--- src/rtl/pager_preset_seq.sv ---
// Pager preset sequencer: replays up to eight preloaded xxF7 pager writes on request and
// merges them with live Z80 xxF7 writes onto one registered write port. The Z80 always wins.
module pager_preset_seq #(
  parameter int unsigned GAP = 2
) (
  input  logic        fclk,
  input  logic        rst,
  input  logic        z_f7_wr,
  input  logic [15:0] z_a,
  input  logic [7:0]  z_d,
  input  logic        ld_stb,
  input  logic [2:0]  ld_idx,
  input  logic [12:0] ld_ent,
  input  logic        start,
  output logic        f7_wr,
  output logic [15:0] f7_a,
  output logic [7:0]  f7_d,
  output logic        busy,
  output logic        done
);

  typedef enum logic [2:0] {
    ST_IDLE,
    ST_SCAN,
    ST_ISSUE,
    ST_GAP,
    ST_FIN
  } state_t;

  localparam logic [3:0] GAP_LD = 4'(GAP);

  state_t      state;
  logic [2:0]  idx;
  logic [3:0]  gap_cnt;
  logic [7:0]  tbl_en;
  logic [11:0] tbl_fld [8];

  logic        ld_ok;
  logic        seq_issue;
  logic [11:0] cur_fld;

  assign ld_ok     = ld_stb & ~busy;
  assign cur_fld   = tbl_fld[idx];
  assign seq_issue = (state == ST_ISSUE) && !z_f7_wr;

  // Pager port address: {window, 11, port code, 11, F7}
  function automatic logic [15:0] enc_addr(input logic [11:0] fld);
    return {fld[11:10], 2'b11, fld[9:8], 2'b11, 8'hF7};
  endfunction

  // Window/port/data fields carry no reset; a cleared enable hides stale contents.
  always_ff @(posedge fclk) begin
    if (ld_ok) tbl_fld[ld_idx] <= ld_ent[11:0];
  end

  always_ff @(posedge fclk or posedge rst) begin
    if (rst) begin
      state   <= ST_IDLE;
      idx     <= 3'd0;
      gap_cnt <= 4'd0;
      tbl_en  <= 8'h00;
      f7_wr   <= 1'b0;
      f7_a    <= 16'h0000;
      f7_d    <= 8'h00;
      busy    <= 1'b0;
      done    <= 1'b0;
    end else begin
      if (ld_ok) tbl_en[ld_idx] <= ld_ent[12];

      // Output stage: the sequencer only issues in cycles with no Z80 write, so no collision.
      f7_wr <= z_f7_wr | seq_issue;
      if (z_f7_wr) begin
        f7_a <= z_a;
        f7_d <= z_d;
      end else if (seq_issue) begin
        f7_a <= enc_addr(cur_fld);
        f7_d <= cur_fld[7:0];
      end

      done <= 1'b0;
      case (state)
        ST_IDLE: begin
          if (start) begin
            idx   <= 3'd0;
            busy  <= 1'b1;
            state <= ST_SCAN;
          end
        end
        ST_SCAN: begin
          if (tbl_en[idx])        state <= ST_ISSUE;
          else if (idx == 3'd7)   state <= ST_FIN;
          else                    idx   <= idx + 3'd1;
        end
        ST_ISSUE: begin
          if (!z_f7_wr) begin
            gap_cnt <= GAP_LD;
            state   <= ST_GAP;
          end
        end
        ST_GAP: begin
          if (gap_cnt != 4'd0) begin
            gap_cnt <= gap_cnt - 4'd1;
          end else if (idx == 3'd7) begin
            state <= ST_FIN;
          end else begin
            idx   <= idx + 3'd1;
            state <= ST_SCAN;
          end
        end
        ST_FIN: begin
          done  <= 1'b1;
          busy  <= 1'b0;
          state <= ST_IDLE;
        end
        default: state <= ST_IDLE;
      endcase
    end
  end

endmodule

--- config.mk ---
export PLATFORM = ihp-sg13g2
export DESIGN_NAME = pager_preset_seq
export DESIGN_NICKNAME = d
export VERILOG_FILES = /design/src/rtl/pager_preset_seq.sv
export SDC_FILE = /design/constraint.sdc
export NUM_CORES = 1
export LEC_CHECK = 0
export ABC_AREA = 1
export BUFFER_PORTS_ARGS = -buffer_cell sg13g2_buf_2
export CORE_MARGIN = 24
export CORE_UTILIZATION = 55
export DETAILED_ROUTE_END_ITERATION = 16
export PLACE_DENSITY = 0.79
export SETUP_SLACK_MARGIN = 0.02
export SLEW_MARGIN = 20
export SYNTH_ARGS = -nofsm -noshare
export SYNTH_HDL_FRONTEND = slang
export SYNTH_SLANG_ARGS = --single-unit
--- constraint.sdc ---
create_clock -name fclk -period 1.6 [get_ports fclk]
set_clock_uncertainty 0.1 [all_clocks]
set_input_delay 0.32 -clock fclk [delete_from_list [all_inputs] [get_ports fclk]]
set_output_delay 0.32 -clock fclk [all_outputs]
set_load 0.005 [all_outputs]
### Yosys cells after proc, flatten, opt, wreduce, memory -nomap -nowiden

Memory sizes are Yosys's and may differ from the RTL's.
Index checks and enable logic that the tools add are counted.

* add/sub/neg operators: 2
* multipliers: 0
* divide/modulo/power cells: 0
* order comparisons: 3
* eq/ne operators: 11
* shifts and indexed selects: 0
* muxes and demuxes: 29
* bitwise logic cells: 3
* reduce and logical (&&, ||, !) cells: 13

Operators with widths (number)
* 16-bit 2-to-1 mux: 2
* 3-bit 2-to-1 mux: 10
* 8-bit 2-to-1 mux: 2
* 3-bit one-hot mux with 4 select lines: 1
* 2-bit inequality test, second input constant: 5
* 3-bit one-hot mux with 3 select lines: 1
* 8-bit bitwise mux: 1
* 3-bit by 4-bit < comparator with 1-bit output, second input constant: 2
* 4-bit 2-to-1 mux: 2
* 4-bit one-hot mux with 2 select lines: 1
* 4-bit AND reduction: 2
* 3-bit by 2-bit equality test with 1-bit output, second input constant: 2
* 3-bit equality test, second input constant: 2
* 1-bit 2-to-1 mux: 6
* 2-bit nonzero test: 3
* 4-bit nonzero test: 1
* 4-bit by 1-bit subtractor with 4-bit output, second input constant: 1
* 3-bit by 1-bit adder with 3-bit output, second input constant: 1
* 1-bit binary-select mux with 3-bit select: 1
* 1-bit demux with 3-bit select: 1
* 3-bit by 1-bit equality test with 1-bit output, second input constant: 1
* 3-bit by 1-bit >= comparator with 1-bit output, second input constant: 1
* 3-bit logical NOT: 1
* 3-bit inequality test, second input constant: 1
* 9 further kinds: 10

* register bits: 45
* latch bits: 0
* memory bits (writable): 96
* bits in read-only memories: 0
* input port bits: 45
* output and inout port bits: 27
* logic and storage cells: 71
* memories kept: 1

Memories
* tbl_fld: words 8, width 12, rd ports 1, clocked after memory_dff 0, wr ports 1, line 36 `logic [11:0] tbl_fld [8];`

### Longest topological paths before layout

Gate-level depths: netlist of run 1.

* depth in word-level cells: 5
* depth in mapped cells: 11
* depth with buffers taken out: 10

### Least setup slack after synthesis of run 1

OpenSTA, ideal clock, no wires.

* path kind: input -> register
* from: input port ld_stb
* to: register tbl_en[6]
* library setup time: 0.130 ns
* arrival time: 0.933 ns
* required time: 1.370 ns
* path slack: 0.437 ns
* stages on the path: 6
* buffers on the path: 2
* cells stage by stage: inv_1 > nor3_1 > nand2b_1 > buf_1 > buf_1 > o21ai_1

* cells in the longest elaborated chain, start to end: 1

Ends and longest elaborated chain
* start, declared: line 11 `input logic ld_stb,`
* 1-bit bitwise AND: line 42 `assign ld_ok = ld_stb & ~busy;`
* end signal, assigned by index: line 68 `if (ld_ok) tbl_en[ld_idx] <= ld_ent[12];`
* end, declared: line 35 `logic [7:0] tbl_en;`

Every way passes these cells.
A chain may end at the register's enable or synchronous reset.

### Worst setup path after layout of run 1

* from: register idx[1]
* to: register f7_a[11]

* cells in the longest elaborated chain, start to end: 3

Ends and longest elaborated chain
* start, declared: line 33 `logic [2:0] idx;`
* start signal, assigned: line 92 `else idx <= idx + 3'd1;`
* start signal, assigned: line 106 `idx <= idx + 3'd1;`
* memory 8 x 12 bit
* 16-bit 2-to-1 mux: line 75 `end else if (seq_issue) begin`
* 16-bit 2-to-1 mux: line 72 `if (z_f7_wr) begin`
* end signal, assigned: line 73 `f7_a <= z_a;`
* end signal, assigned: line 76 `f7_a <= enc_addr(cur_fld);`
* end, declared: line 16 `output logic [15:0] f7_a,`

Every way passes these cells. The select of a mux whose other input is x is not followed.

==> results of run 1 <==
per-stage QoR:
stage,total power [uW],utilization
final,13880,0.7116
after CTS,13870,0.7114
after floorplan,8584,-
after global placement,9476,0.6365
after global routing,14510,0.7116
after detailed placement,9571,0.6365
cell families (layout without fill, tap and decap cells):
kind of cell / after synthesis / after routing / synth area share
and+or+nand+nor: 293 / 293 / 0.1978
DFF: 141 / 141 / 0.5855
AOI/OAI and AO/OA: 190 / 190 / 0.1506
other: 1 / 96 / 0.0006151
buffers and inverters: 116 / 283 / 0.06551
layer usage:
layer,share of wire,up-vias
Metal5,0,-
Metal3,0.45,204
Metal1,-,2975
Metal2,0.50,2665
Metal4,0.056,0
state kept, by name, indices dropped and copies added (netlist names), 3 cells and up:
name / count
idx: 3
state: 3
tbl_en: 8
f7_a: 16
tbl_fld: 96
f7_d: 8
gap_cnt: 4
path summary, 6_finish.rpt:
path / slack (ns) / endpoint / cells past startpoint / from
max: 0.19 / f7_a[11] / 7 / idx[1]
min: 0.03 / tbl_fld[1][6] / 3 / ld_ent[6]
max reg2reg: 0.19 / f7_a[11] / 7 / idx[1]
min reg2reg: 0.19 / tbl_fld[6][4] / 2 / tbl_fld[6][4]
max in group asynchronous: 0.85 / busy / 4 / rst
min in group asynchronous: 0.08 / f7_a[8] / 2 / rst
area by class of cell:
| type | instances | area [um^2] |
|---|---|---|
| Sequential cell | 141 | 6907 |
| Fill cell | 958 | 6066 |
| Multi-Input combinational cell | 483 | 4111 |
| Clock buffer | 49 | 1504 |
| Timing Repair Buffer | 150 | 1276 |
| Tie cell | 96 | 696.7 |
| Inverter | 71 | 397.4 |
| Clock inverter | 13 | 70.76 |
worst max-delay path: stages (launching register included):
cell and delay, ns:
dfrbpq_1 0.31, inv_4 0.08, nor2_2 0.17, buf_1 0.21
a22oi_1 0.11, a21oi_1 0.09, a21oi_1 0.10, a21oi_1 0.10
power by group through the flow:
stage               clock network, uW  logic [uW]  registers (uW)
floorplan                           0        1800            6790
global placement                    0        2550            6930
detailed placement                  0        2620            6950
CTS                              4270        2670            6930
global route                     4460        3030            7020
finish                           4260        2680            6930
placed cells by master, fill, tap and decap left out:
cell and count:
nand2_1 124, o21ai_1 86, nand4_1 2, buf_2 81, nor2_2 2, a221oi_1 2
inv_4 1, nand2_2 2, dfrbpq_1 141, nor2b_1 5, buf_1 66, a21oi_1 80
nand3_1 53, buf_4 1, a22oi_1 21, buf_8 35, nor2_1 61, tiehi 96
nand2b_1 36, buf_16 16, inv_1 80, a21oi_2 1, nor3_1 8, inv_2 3
==> results.md, run 1 <==
- The slew of the pin with the lowest slew margin is 0.2793 ns.
- The relative max-transition margin is 0.8886.
- The height of the die is 194.5 um.
- The total global routing track utilization is 0.09310.
- Setup violations remaining at the end of the flow were counted as 0.
- The worst setup path is launched from a flop.
- The power per unit of standard cell area is 927.5 mW/mm^2.
- For this run, global-route usage on Metal4 was measured as 0.003337.
- Dividing the detail-routed wire length by the instance count gives 25.98 um.
- The port buffer count is 71.
- In the final layout, the share of cells above drive strength 1 is 0.1416.
- After detailed routing, the wire length on Metal2 is 12.98 mm.
- The H-tree was split into 5 levels.
- After global routing the overflow that remains totals 0.
- The commonest register cell after synthesis is dfrbpq_1.
- The internal power of the cells totals 10,480 uW.
- The share of total power dissipated in the clock network is 0.307.
- After floorplanning, the core was divided into 38 placement rows.
- The number of DRC violations after detailed routing is 0.
- After clock tree synthesis, the clock-pin slew on the worst setup and hold paths is 0.03 ns.
- The type of the worst min-delay path is input pin to flop.
- The initial antenna violation count is 0.
- The worst-skew pair later-pin latency is 0.37 ns.
- The sequential fraction of design power is 0.500.
- The overall routed net length is 26.06 mm.
- Synthesis instantiated 23 different standard cells from the library.
- The clock tree buffer depth is 3.
- The combined area of all synthesized cells is 0.01180 mm^2.
- Ranked by total cell area, the synthesized netlist is headed by dfrbpq_1 (59%), nand2_1 (7.6%), o21ai_1 (6.6%).
- The number of antenna-violating nets in the routed design is 0.
- The final hold slack is 0.02515 ns.
- Setup repair after global routing left no endpoint under its margin.
- The post-place instance area is 0.01338 mm^2.
- The peak-usage layer in the global routing report is Metal2.
- The root buffer cell is buf_8.
- In the detailed route, the total length drawn on Metal4 is 1.468 mm.
- At the end of routability-driven placement, the weighted congestion stood at 0.6098.
- The run finished, with violations left.
- In this run, placement finished with an instance count of 941.
- The switching component of the power is 3394 uW.
- The worst setup path is captured at a flop.
- The final critical-path required period is 1.413 ns.
- The static leakage is 0.4833 uW.
- The via count of the first global-routing pass came to 5,878.
- IR analysis of the VDD net gives a maximum drop of 0.01085 V.
- TritonCTS built the clock tree.
- The critical path data required time is 1.74 ns.
- The floorplan core area is 0.02103 mm^2.
- The maximum number of pins on one net before global-route repair is 17.
- Counting every sink on the clock net gives 141.
- The total of warnings raised by yosys is 1.
- Dividing the synthesized area by the synthesized cell count gives 15.92 um^2.
- The max-fanout violation count is 1.
- The cts-stage hold buffer count is 0.
- After synthesis, the most frequently instantiated cells are dfrbpq_1 (141), nand2_1 (124), o21ai_1 (86).
- The post-synthesis cell count is 741.
- For this run, global-route usage on Metal2 was measured as 0.2317.
- The number of nets at the end of the flow is 1,037.
- The Metal3 capacity usage during global routing is 0.1468.
- The die covers 0.03782 mm^2.
- The well tap count is 0.
- 72 I/O pins were placed.
- The post-CTS setup buffer count is 0.
- The register bit count reported by yosys is 141.
- After the flow finishes, the layout carries non-filler instances totaling 1,003.
- Of the total power, the share spent switching nets is 0.2445.
- After routing, the total negative slack on setup checks comes to 0 ns.
- The starting DRC count in detailed routing is 330.
- The dominant cell type by area after synthesis is dfrbpq_1.
- The combinational share of power is 0.193.
- The fraction of the cycle the final worst path needs is 0.8833.
- At the worst endpoint, the arrival time is 1.55 ns.
- The number of antenna diodes in the final layout is 0.
- The die is 194.5 um wide.
- The largest fanout on the critical path is 8.
- The maximum clock frequency is 0.7076 GHz.
- The post-cts repair resize count is 0.
- The number of clock buffers added by TritonCTS is 49.
- The reported max-cap violation count is 0.
- The setup slack of the critical path after layout is 0.1867 ns.
- The total count of max-transition violations in the final report is 0.
- The final hold violation count is 0.
- The portion of the post-synthesis area used by sequential elements is 0.5855.
- The share of the synthesized area in the top cell type is 0.5855.
- The library cell with the highest instance count after synthesis is dfrbpq_1.
- The HPWL after detailed placement is 19.52 mm.
- The finished cells cover 0.01496 mm^2.
- The final reports fail on max-fanout violations.
- The global-route wire length before repair is 40.74 mm.
- The post-synthesis to final-layout area growth is 26.82%.
- The critical path is of the flop to flop type.
- The starting density of the core is 0.5611.
- The mean number of vias per cell is 5.827.
- The vias after detailed routing is 5,844.
- The length of routed Metal3 wiring is 11.61 mm.
- The first detailed-routing pass ran for 5 iterations.
- Timing analysis after detailed placement gives a worst setup slack of 0.1152 ns.
No activity file was read; power rests on OpenSTA's default activity.
==> run 2: changes to the inputs <==
--- a/config.mk
+++ b/config.mk
@@ -8,9 +8,10 @@
 export ABC_AREA = 1
 export BUFFER_PORTS_ARGS = -buffer_cell sg13g2_buf_2
 export CORE_MARGIN = 24
-export CORE_UTILIZATION = 55
+export CORE_UTILIZATION = 40
 export DETAILED_ROUTE_END_ITERATION = 16
-export PLACE_DENSITY = 0.79
+export PLACE_DENSITY = 0.6
+export REMOVE_ABC_BUFFERS = 1
 export SETUP_SLACK_MARGIN = 0.02
 export SLEW_MARGIN = 20
 export SYNTH_ARGS = -nofsm -noshare
==> run 2 against run 1 <==
  * The flow still finishes with violations (max-fanout violations)
  * Clock power hardly changed
  * Hold slack worse by 0.00052 ns
  * Combinational power is 4% lower
  * Routed wire length is 4.1% lower
  * Critical path type unchanged
==> results.md, run 2 (synthesis gave the netlist of run 1 again) <==
- The global-route wire length before repair is 38.52 mm (was 40.74 mm).
- The number of primary I/O pins is 72 (unchanged).
- The start-to-end type of the worst setup path was flop to flop (unchanged).
- The number of core rows is 44 (was 38).
- The maximum number of pins on one net before global-route repair is 17 (unchanged).
- The number of clock sinks seen by CTS is 141 (unchanged).
- The TritonCTS buffer count is 49 (unchanged).
- The clock-pin transition on the worst setup and hold timing paths was 0.02 ns (was 0.03 ns).
- The starting DRC count in detailed routing was 245 (was 330).
- Failing checks: max-fanout violations (unchanged).
- The root buffer cell is buf_8 (unchanged).
- The largest fanout on the critical path came to 6 (was 8).
- The flip-flop count of the largest register, all copies and words added is 96 (unchanged).
- Highest-count cells in the layout ignoring fill and taps: dfrbpq_1 (141), nand2_1 (124), tiehi (96) (unchanged).
- The maximum VDD drop is 0.007099 V (was 0.01085 V).
- The arrival time reported for the critical path endpoint is 1.52 ns (was 1.55 ns).
- The relative max-transition margin is 0.8742 (was 0.8886).
- The full die area is 0.04829 mm^2 (was 0.03782 mm^2).
- The fraction of the cycle the final worst path needs is 0.8602 (was 0.8833).
- The maximum clock frequency is 0.7266 GHz (was 0.7076 GHz).
- The detailed placement HPWL is 18.75 mm (was 19.52 mm).
- The post-synthesis to final-layout area growth was 27.65% (was 26.82%).
- The start point of the critical path is idx[1] (unchanged).
- The mean number of vias per cell is 5.495 (was 5.827).
- The register with the most flip-flops is tbl_fld (unchanged).
- The initial antenna violation count is 0 (unchanged).
- The total global routing track utilization is 0.07050 (was 0.09310).
- The startpoint of the worst-slack reg-to-reg timing path is idx[1] (unchanged).
- RSZ-0062 raised after global routing: false (unchanged).
- The vias after detailed routing is 5,544 (was 5,844).
- The critical path data required time was 1.75 ns (was 1.74 ns).
- The overall routed net length is 25.00 mm (was 26.06 mm).
- The total count of max-transition violations in the final report is 0 (unchanged).
- The well tap count is 0 (unchanged).
- The endpoint kind of the worst setup timing path is a flop (unchanged).
- The total inserted antenna cells was 0 (unchanged).
- Result of the run: finished with violations (unchanged).
- The critical path startpoint category is a flop (unchanged).
- The height of the die is 219.8 um (was 194.5 um).
- The final hold violation count was 0 (unchanged).
- The static leakage is 0.9251 uW (was 0.4833 uW).
- The number of optimization iterations in the first detailed-route pass was 4 (was 5).
- The final hold slack is 0.02464 ns (was 0.02515 ns).
- The power per unit of standard cell area is 914.1 mW/mm^2 (was 927.5 mW/mm^2).
- The floorplan core area is 0.02850 mm^2 (was 0.02103 mm^2).
- Biggest registers after layout: tbl_fld (96), f7_a (16) (unchanged).
- The reported max-cap violation count is 0 (unchanged).
- The type of the worst min-delay path is input pin to flop (unchanged).
- The slew of the pin with the lowest slew margin is 0.3154 ns (was 0.2793 ns).
- The number of DRC violations after detailed routing was 0 (unchanged).
- The number of antenna-violating nets in the routed design is 0 (unchanged).
- The total negative slack is 0 ns (unchanged).
- The CTS tree is done (unchanged).
- The source of the worst hold timing path is ld_ent[3] (was ld_ent[6]).
- The routed length per placed instance was 24.77 um (was 25.98 um).
- The final count of negative-setup-slack endpoints is 0 (unchanged).
- The global placer's final weighted congestion is 0.5506 (was 0.6098).
- The setup slack of the critical path after layout is 0.2237 ns (was 0.1867 ns).
- The port buffer count is 71 (unchanged).
- The CTS H-tree depth is 5 (unchanged).
- The max-fanout violation count is 1 (unchanged).
- The final critical-path required period is 1.376 ns (was 1.413 ns).
- The pre-CTS worst setup slack is 0.1008 ns (was 0.1152 ns).
- The via count of the first global-routing pass is 5,734 (was 5,878).
- The clock tree buffer depth came to 3 (unchanged).
- The worst-skew pair later-pin latency was 0.37 ns (about the same).
- The post-CTS setup buffer count is 0 (unchanged).
- The starting density of the core was 0.4140 (was 0.5611).
- The share of layout cells above drive strength 1 is 0.1497 (was 0.1416).
- The number of nets at the end of the flow is 1,043 (was 1,037).
- The most common cell after layout, fill and taps aside is dfrbpq_1 (unchanged).
- The final core utilization is 0.5285 (was 0.7116).
- The floorplan die width came to 219.8 um (was 194.5 um).
- The global-route congestion overflow total is 0 (unchanged).
==> run 2: cell count changes in the layout (fill, tap and decap cells not counted) <==
cell           previous run  this run
nor2_2                    2         3
buf_1                    66        59
dlygate4sd3_1             0         4
inv_2                     3         2
buf_2                    81        90
inv_1                    80        81
nor2_1                   61        60
==> run 2: report_power, final <==
part | switching [uW] | internal (uW)
Sequential | 436 | 6470
Combinational | 1540 | 1040
Clock | 1290 | 2990
Total | 3270 | 10500
==> run 2: critical path, cell delays in order (launching register included) <==
cell and delay [ns]:
dfrbpq_1 0.26, buf_1 0.23, nand3_1 0.12, nand2_1 0.04
nor2b_1 0.04, nand2_1 0.06, nand3_1 0.19, nand3_1 0.12
nand2_1 0.06, nand2_1 0.04
==> run 2: area by class of cell <==
| cell class | count | area, um^2 |
|---|---|---|
| Sequential cell | 141 | 6907 |
| Inverter | 71 | 395.5 |
| Fill cell | 1635 | 13440 |
| Clock buffer | 49 | 1504 |
| Timing Repair Buffer | 156 | 1372 |
| Multi-Input combinational cell | 483 | 4115 |
| Clock inverter | 13 | 70.76 |
| Tie cell | 96 | 696.7 |
==> run 2: final timing paths <==
path	slack [ns]	cells past startpoint	end
worst max-delay path	0.22	9	idx[1]
worst min-delay path	0.02	3	tbl_fld[1][3]
worst max register to register	0.22	9	idx[1]
worst min register to register	0.19	2	tbl_fld[4][1]
max in group asynchronous	0.84	4	busy
min in group asynchronous	0.20	2	f7_a[2]
==> run 2: routing by layer <==
layer,routed length (um),part of all wire,global-route usage
Metal5,46,0.0018,0
Metal4,509,0.020,0.0006389
Metal3,12160,0.49,0.1254
Metal2,12280,0.49,0.1591
==> run 2: metrics by stage <==
step	power (uW)	instance area (um^2)	cells
after detailed placement	9502	13420	943
after global placement	9462	13420	943
after global routing	14450	15060	1009
after CTS	13830	15040	1008
after floorplan	8465	12110	791
final	13770	15060	1009
==> run 2: what timing repair did <==
action | CTS | global route
hold buffers | 3 | 1
setup endpoints to repair | 0 | 3
resized for setup | 0 | 1
endpoints found under the hold margin | 3 | 1
==> run 3: changes to the inputs <==
--- a/config.mk
+++ b/config.mk
@@ -7,10 +7,13 @@
 export LEC_CHECK = 0
 export ABC_AREA = 1
 export BUFFER_PORTS_ARGS = -buffer_cell sg13g2_buf_2
+export CELL_PAD_IN_SITES_DETAIL_PLACEMENT = 0
+export CELL_PAD_IN_SITES_GLOBAL_PLACEMENT = 2
 export CORE_MARGIN = 24
-export CORE_UTILIZATION = 40
+export CORE_UTILIZATION = 39
+export CTS_CLUSTER_SIZE = 4
 export DETAILED_ROUTE_END_ITERATION = 16
-export PLACE_DENSITY = 0.6
+export PLACE_DENSITY = 0.83
 export REMOVE_ABC_BUFFERS = 1
 export SETUP_SLACK_MARGIN = 0.02
 export SLEW_MARGIN = 20
==> run 3 against run 2 <==
  * The flow still finishes with violations (max-fanout violations)
  * Register-to-register slack hardly changed
  * Combinational power is 2% lower
  * Power is 0.32% lower
  * Non-clock buffer count is 11 lower
  * Design area is 0.75% lower
  * Critical path type unchanged
  * Largest power group unchanged
  * Highest routed layer is now Metal4
==> results.md, run 3 (synthesis gave the netlist of run 1 again) <==
- Result of the run: finished with violations (unchanged).
- Failing checks: max-fanout violations (unchanged).
- Biggest registers after layout: tbl_fld (96), f7_a (16) (unchanged).
- The length of routed Metal3 wiring was 12.11 mm (was 12.16 mm).
- The total global routing track utilization is 0.06984 (was 0.07050).
- The cts-stage hold buffer count is 0 (was 3).
- The critical path startpoint category is a flop (unchanged).
- The post-place instance area is 0.01336 mm^2 (was 0.01342 mm^2).
- The wire length on Metal4 is 205 um (was 509 um).
- The number of antenna-violating nets in the routed design is 0 (unchanged).
- The fraction of the cycle the final worst path needs came to 0.8686 (was 0.8602).
- The clock-pin transition on the worst setup and hold timing paths is 0.02 ns (about the same).
- The starting density of the core was 0.3992 (was 0.4140).
- The routed length per placed instance is 25.51 um (was 24.77 um).
- The final core utilization came to 0.5058 (was 0.5285).
- The floorplan die width is 221.9 um (was 219.8 um).
- The start-to-end type of the worst setup path is flop to flop (unchanged).
- The endpoint kind of the worst setup timing path was a flop (unchanged).
- RSZ-0062 raised after global routing: false (unchanged).
- The post-cts repair resize count is 0 (unchanged).
- The mean number of vias per cell is 5.557 (was 5.495).
- The global placer's final weighted congestion is 0.5221 (was 0.5506).
- The root buffer cell is buf_8 (unchanged).
- The total inserted antenna cells is 0 (unchanged).
- Highest-count cells in the layout ignoring fill and taps: dfrbpq_1 (141), nand2_1 (124), tiehi (96) (unchanged).
- The starting DRC count in detailed routing is 233 (was 245).
- The max-fanout violation count is 1 (unchanged).
- The CTS tree was done (unchanged).
- The total negative slack is 0 ns (unchanged).
- The clock tree buffer depth is 3 (unchanged).
- The slew of the pin with the lowest slew margin is 0.3049 ns (was 0.3154 ns).
- The post-CTS setup buffer count is 0 (unchanged).
- The reported max-cap violation count is 0 (unchanged).
- The arrival time reported for the critical path endpoint is 1.53 ns (was 1.52 ns).
- The number of core rows is 45 (was 44).
- The most common cell after layout, fill and taps aside was dfrbpq_1 (unchanged).
- The final count of negative-setup-slack endpoints came to 0 (unchanged).
- The maximum clock frequency was 0.7196 GHz (was 0.7266 GHz).
- The uppermost layer routed is Metal4 (was Metal5).
- The maximum number of pins on one net before global-route repair is 17 (unchanged).
- The final hold violation count is 0 (unchanged).
- The area of all placed cells without fillers is 0.01495 mm^2 (was 0.01506 mm^2).
- The TritonCTS buffer count is 49 (unchanged).
- The number of primary I/O pins was 72 (unchanged).
- The largest fanout on the critical path is 8 (was 6).
- The number of optimization iterations in the first detailed-route pass is 4 (unchanged).
- The flip-flop count of the largest register, all copies and words added is 96 (unchanged).
- The final critical-path required period is 1.390 ns (was 1.376 ns).
- The number of nets at the end of the flow came to 1,032 (was 1,043).
- The global-route congestion overflow total is 0 (unchanged).
- The global-route wire length before repair came to 39.08 mm (was 38.52 mm).
- The post-synthesis to final-layout area growth is 26.70% (was 27.65%).
- The count of fill cells added during filler insertion was 1,716 (was 1,635).
- The relative max-transition margin is 0.8784 (was 0.8742).
- The CTS H-tree depth is 5 (unchanged).
- The vias after detailed routing was 5,546 (was 5,544).
- The maximum VDD drop came to 0.02774 V (was 0.007099 V).
- The type of the worst min-delay path is input pin to flop (unchanged).
- The port buffer count came to 71 (unchanged).
- The total count of max-transition violations in the final report is 0 (unchanged).
- The number of DRC violations after detailed routing is 0 (unchanged).
- The via count of the first global-routing pass is 5,813 (was 5,734).
- The register with the most flip-flops is tbl_fld (unchanged).
- The full die area came to 0.04926 mm^2 (was 0.04829 mm^2).
- The power per unit of standard cell area is 918.0 mW/mm^2 (was 914.1 mW/mm^2).
- The share of layout cells above drive strength 1 is 0.1483 (was 0.1497).
- The overall routed net length came to 25.46 mm (was 25.00 mm).
- The setup slack on the worst flop-to-flop path is 0.21 ns (was 0.22 ns).
- The well tap count is 0 (unchanged).
- The initial antenna violation count is 0 (unchanged).
- The height of the die is 221.9 um (was 219.8 um).
- The area used by sequential logic in the layout came to 0.006907 mm^2 (unchanged).
- The critical path data required time is 1.74 ns (was 1.75 ns).
- The worst-skew pair later-pin latency is 0.37 ns (about the same).
- The combined area of the multi-input logic cells is 0.004111 mm^2 (was 0.004115 mm^2).
- The static leakage is 1.002 uW (was 0.9251 uW).
- The number of clock sinks seen by CTS is 141 (unchanged).
- The detailed placement HPWL was 19.41 mm (was 18.75 mm).
- The floorplan core area is 0.02956 mm^2 (was 0.02850 mm^2).
- The Metal2 wire length came to 13.14 mm (was 12.28 mm).
run 3: cell types whose count changed in the layout (fill, tap and decap cells not counted):
cell           change
buf_8              -1
dlygate4sd3_1      -3
nor2_2             -1
buf_1              -6
buf_2              -4
nor2_1             +1
buf_4              +3
run 3: metrics by stage:
| stage | power (uW) | hold WS [ns] | setup WS (ns) | instances |
|---|---|---|---|---|
| 2_1_floorplan | 8465 | 0.1620 | -0.1103 | 791 |
| 3_3_place_gp | 9430 | 0.1713 | 0.08956 | 935 |
| 3_5_place_dp | 9504 | 0.1786 | 0.07669 | 935 |
| 4_1_cts | 13800 | 0.005717 | 0.2015 | 997 |
| 5_1_grt | 14430 | 0.001831 | 0.06119 | 998 |
| 6_report | 13720 | 0.02659 | 0.2103 | 998 |
run 3: final timing paths:
| check | from | end | cells past startpoint |
|---|---|---|---|
| max | idx[0] | f7_d[6] | 7 |
| min | ld_ent[5] | tbl_fld[1][5] | 3 |
| max reg2reg | idx[0] | f7_d[6] | 7 |
| min reg2reg | tbl_fld[4][10] | tbl_fld[4][10] | 2 |
| max in group asynchronous | rst | f7_a[10] | 4 |
| min in group asynchronous | rst | gap_cnt[2] | 3 |
run 3: cell type report:
type                            instances  share of cell area
Timing Repair Buffer                  145             0.08448
Multi-Input combinational cell        483              0.2750
Clock inverter                         13            0.004734
Sequential cell                       141              0.4621
Clock buffer                           49              0.1006
Inverter                               71             0.02646
Tie cell                               96             0.04661
run 3: routing by layer:
layer,vias to the layer above,global-route usage
Metal5,-,0
Metal4,0,0
Metal3,51,0.1195
Metal2,2539,0.1643
Metal1,2956,-
run 3: report_power, final:
group / switching (uW) / internal, uW
clock network: 1290 / 2980
logic: 1520 / 1010
registers: 447 / 6470
run 3: critical path, cell delays in order, from the launching register on:
cell and delay (ns):
dfrbpq_1 0.28, nand2_1 0.14, inv_1 0.19, buf_2 0.19, a22oi_1 0.10, nand3_1 0.06, nand3_1 0.11, a22oi_1 0.09
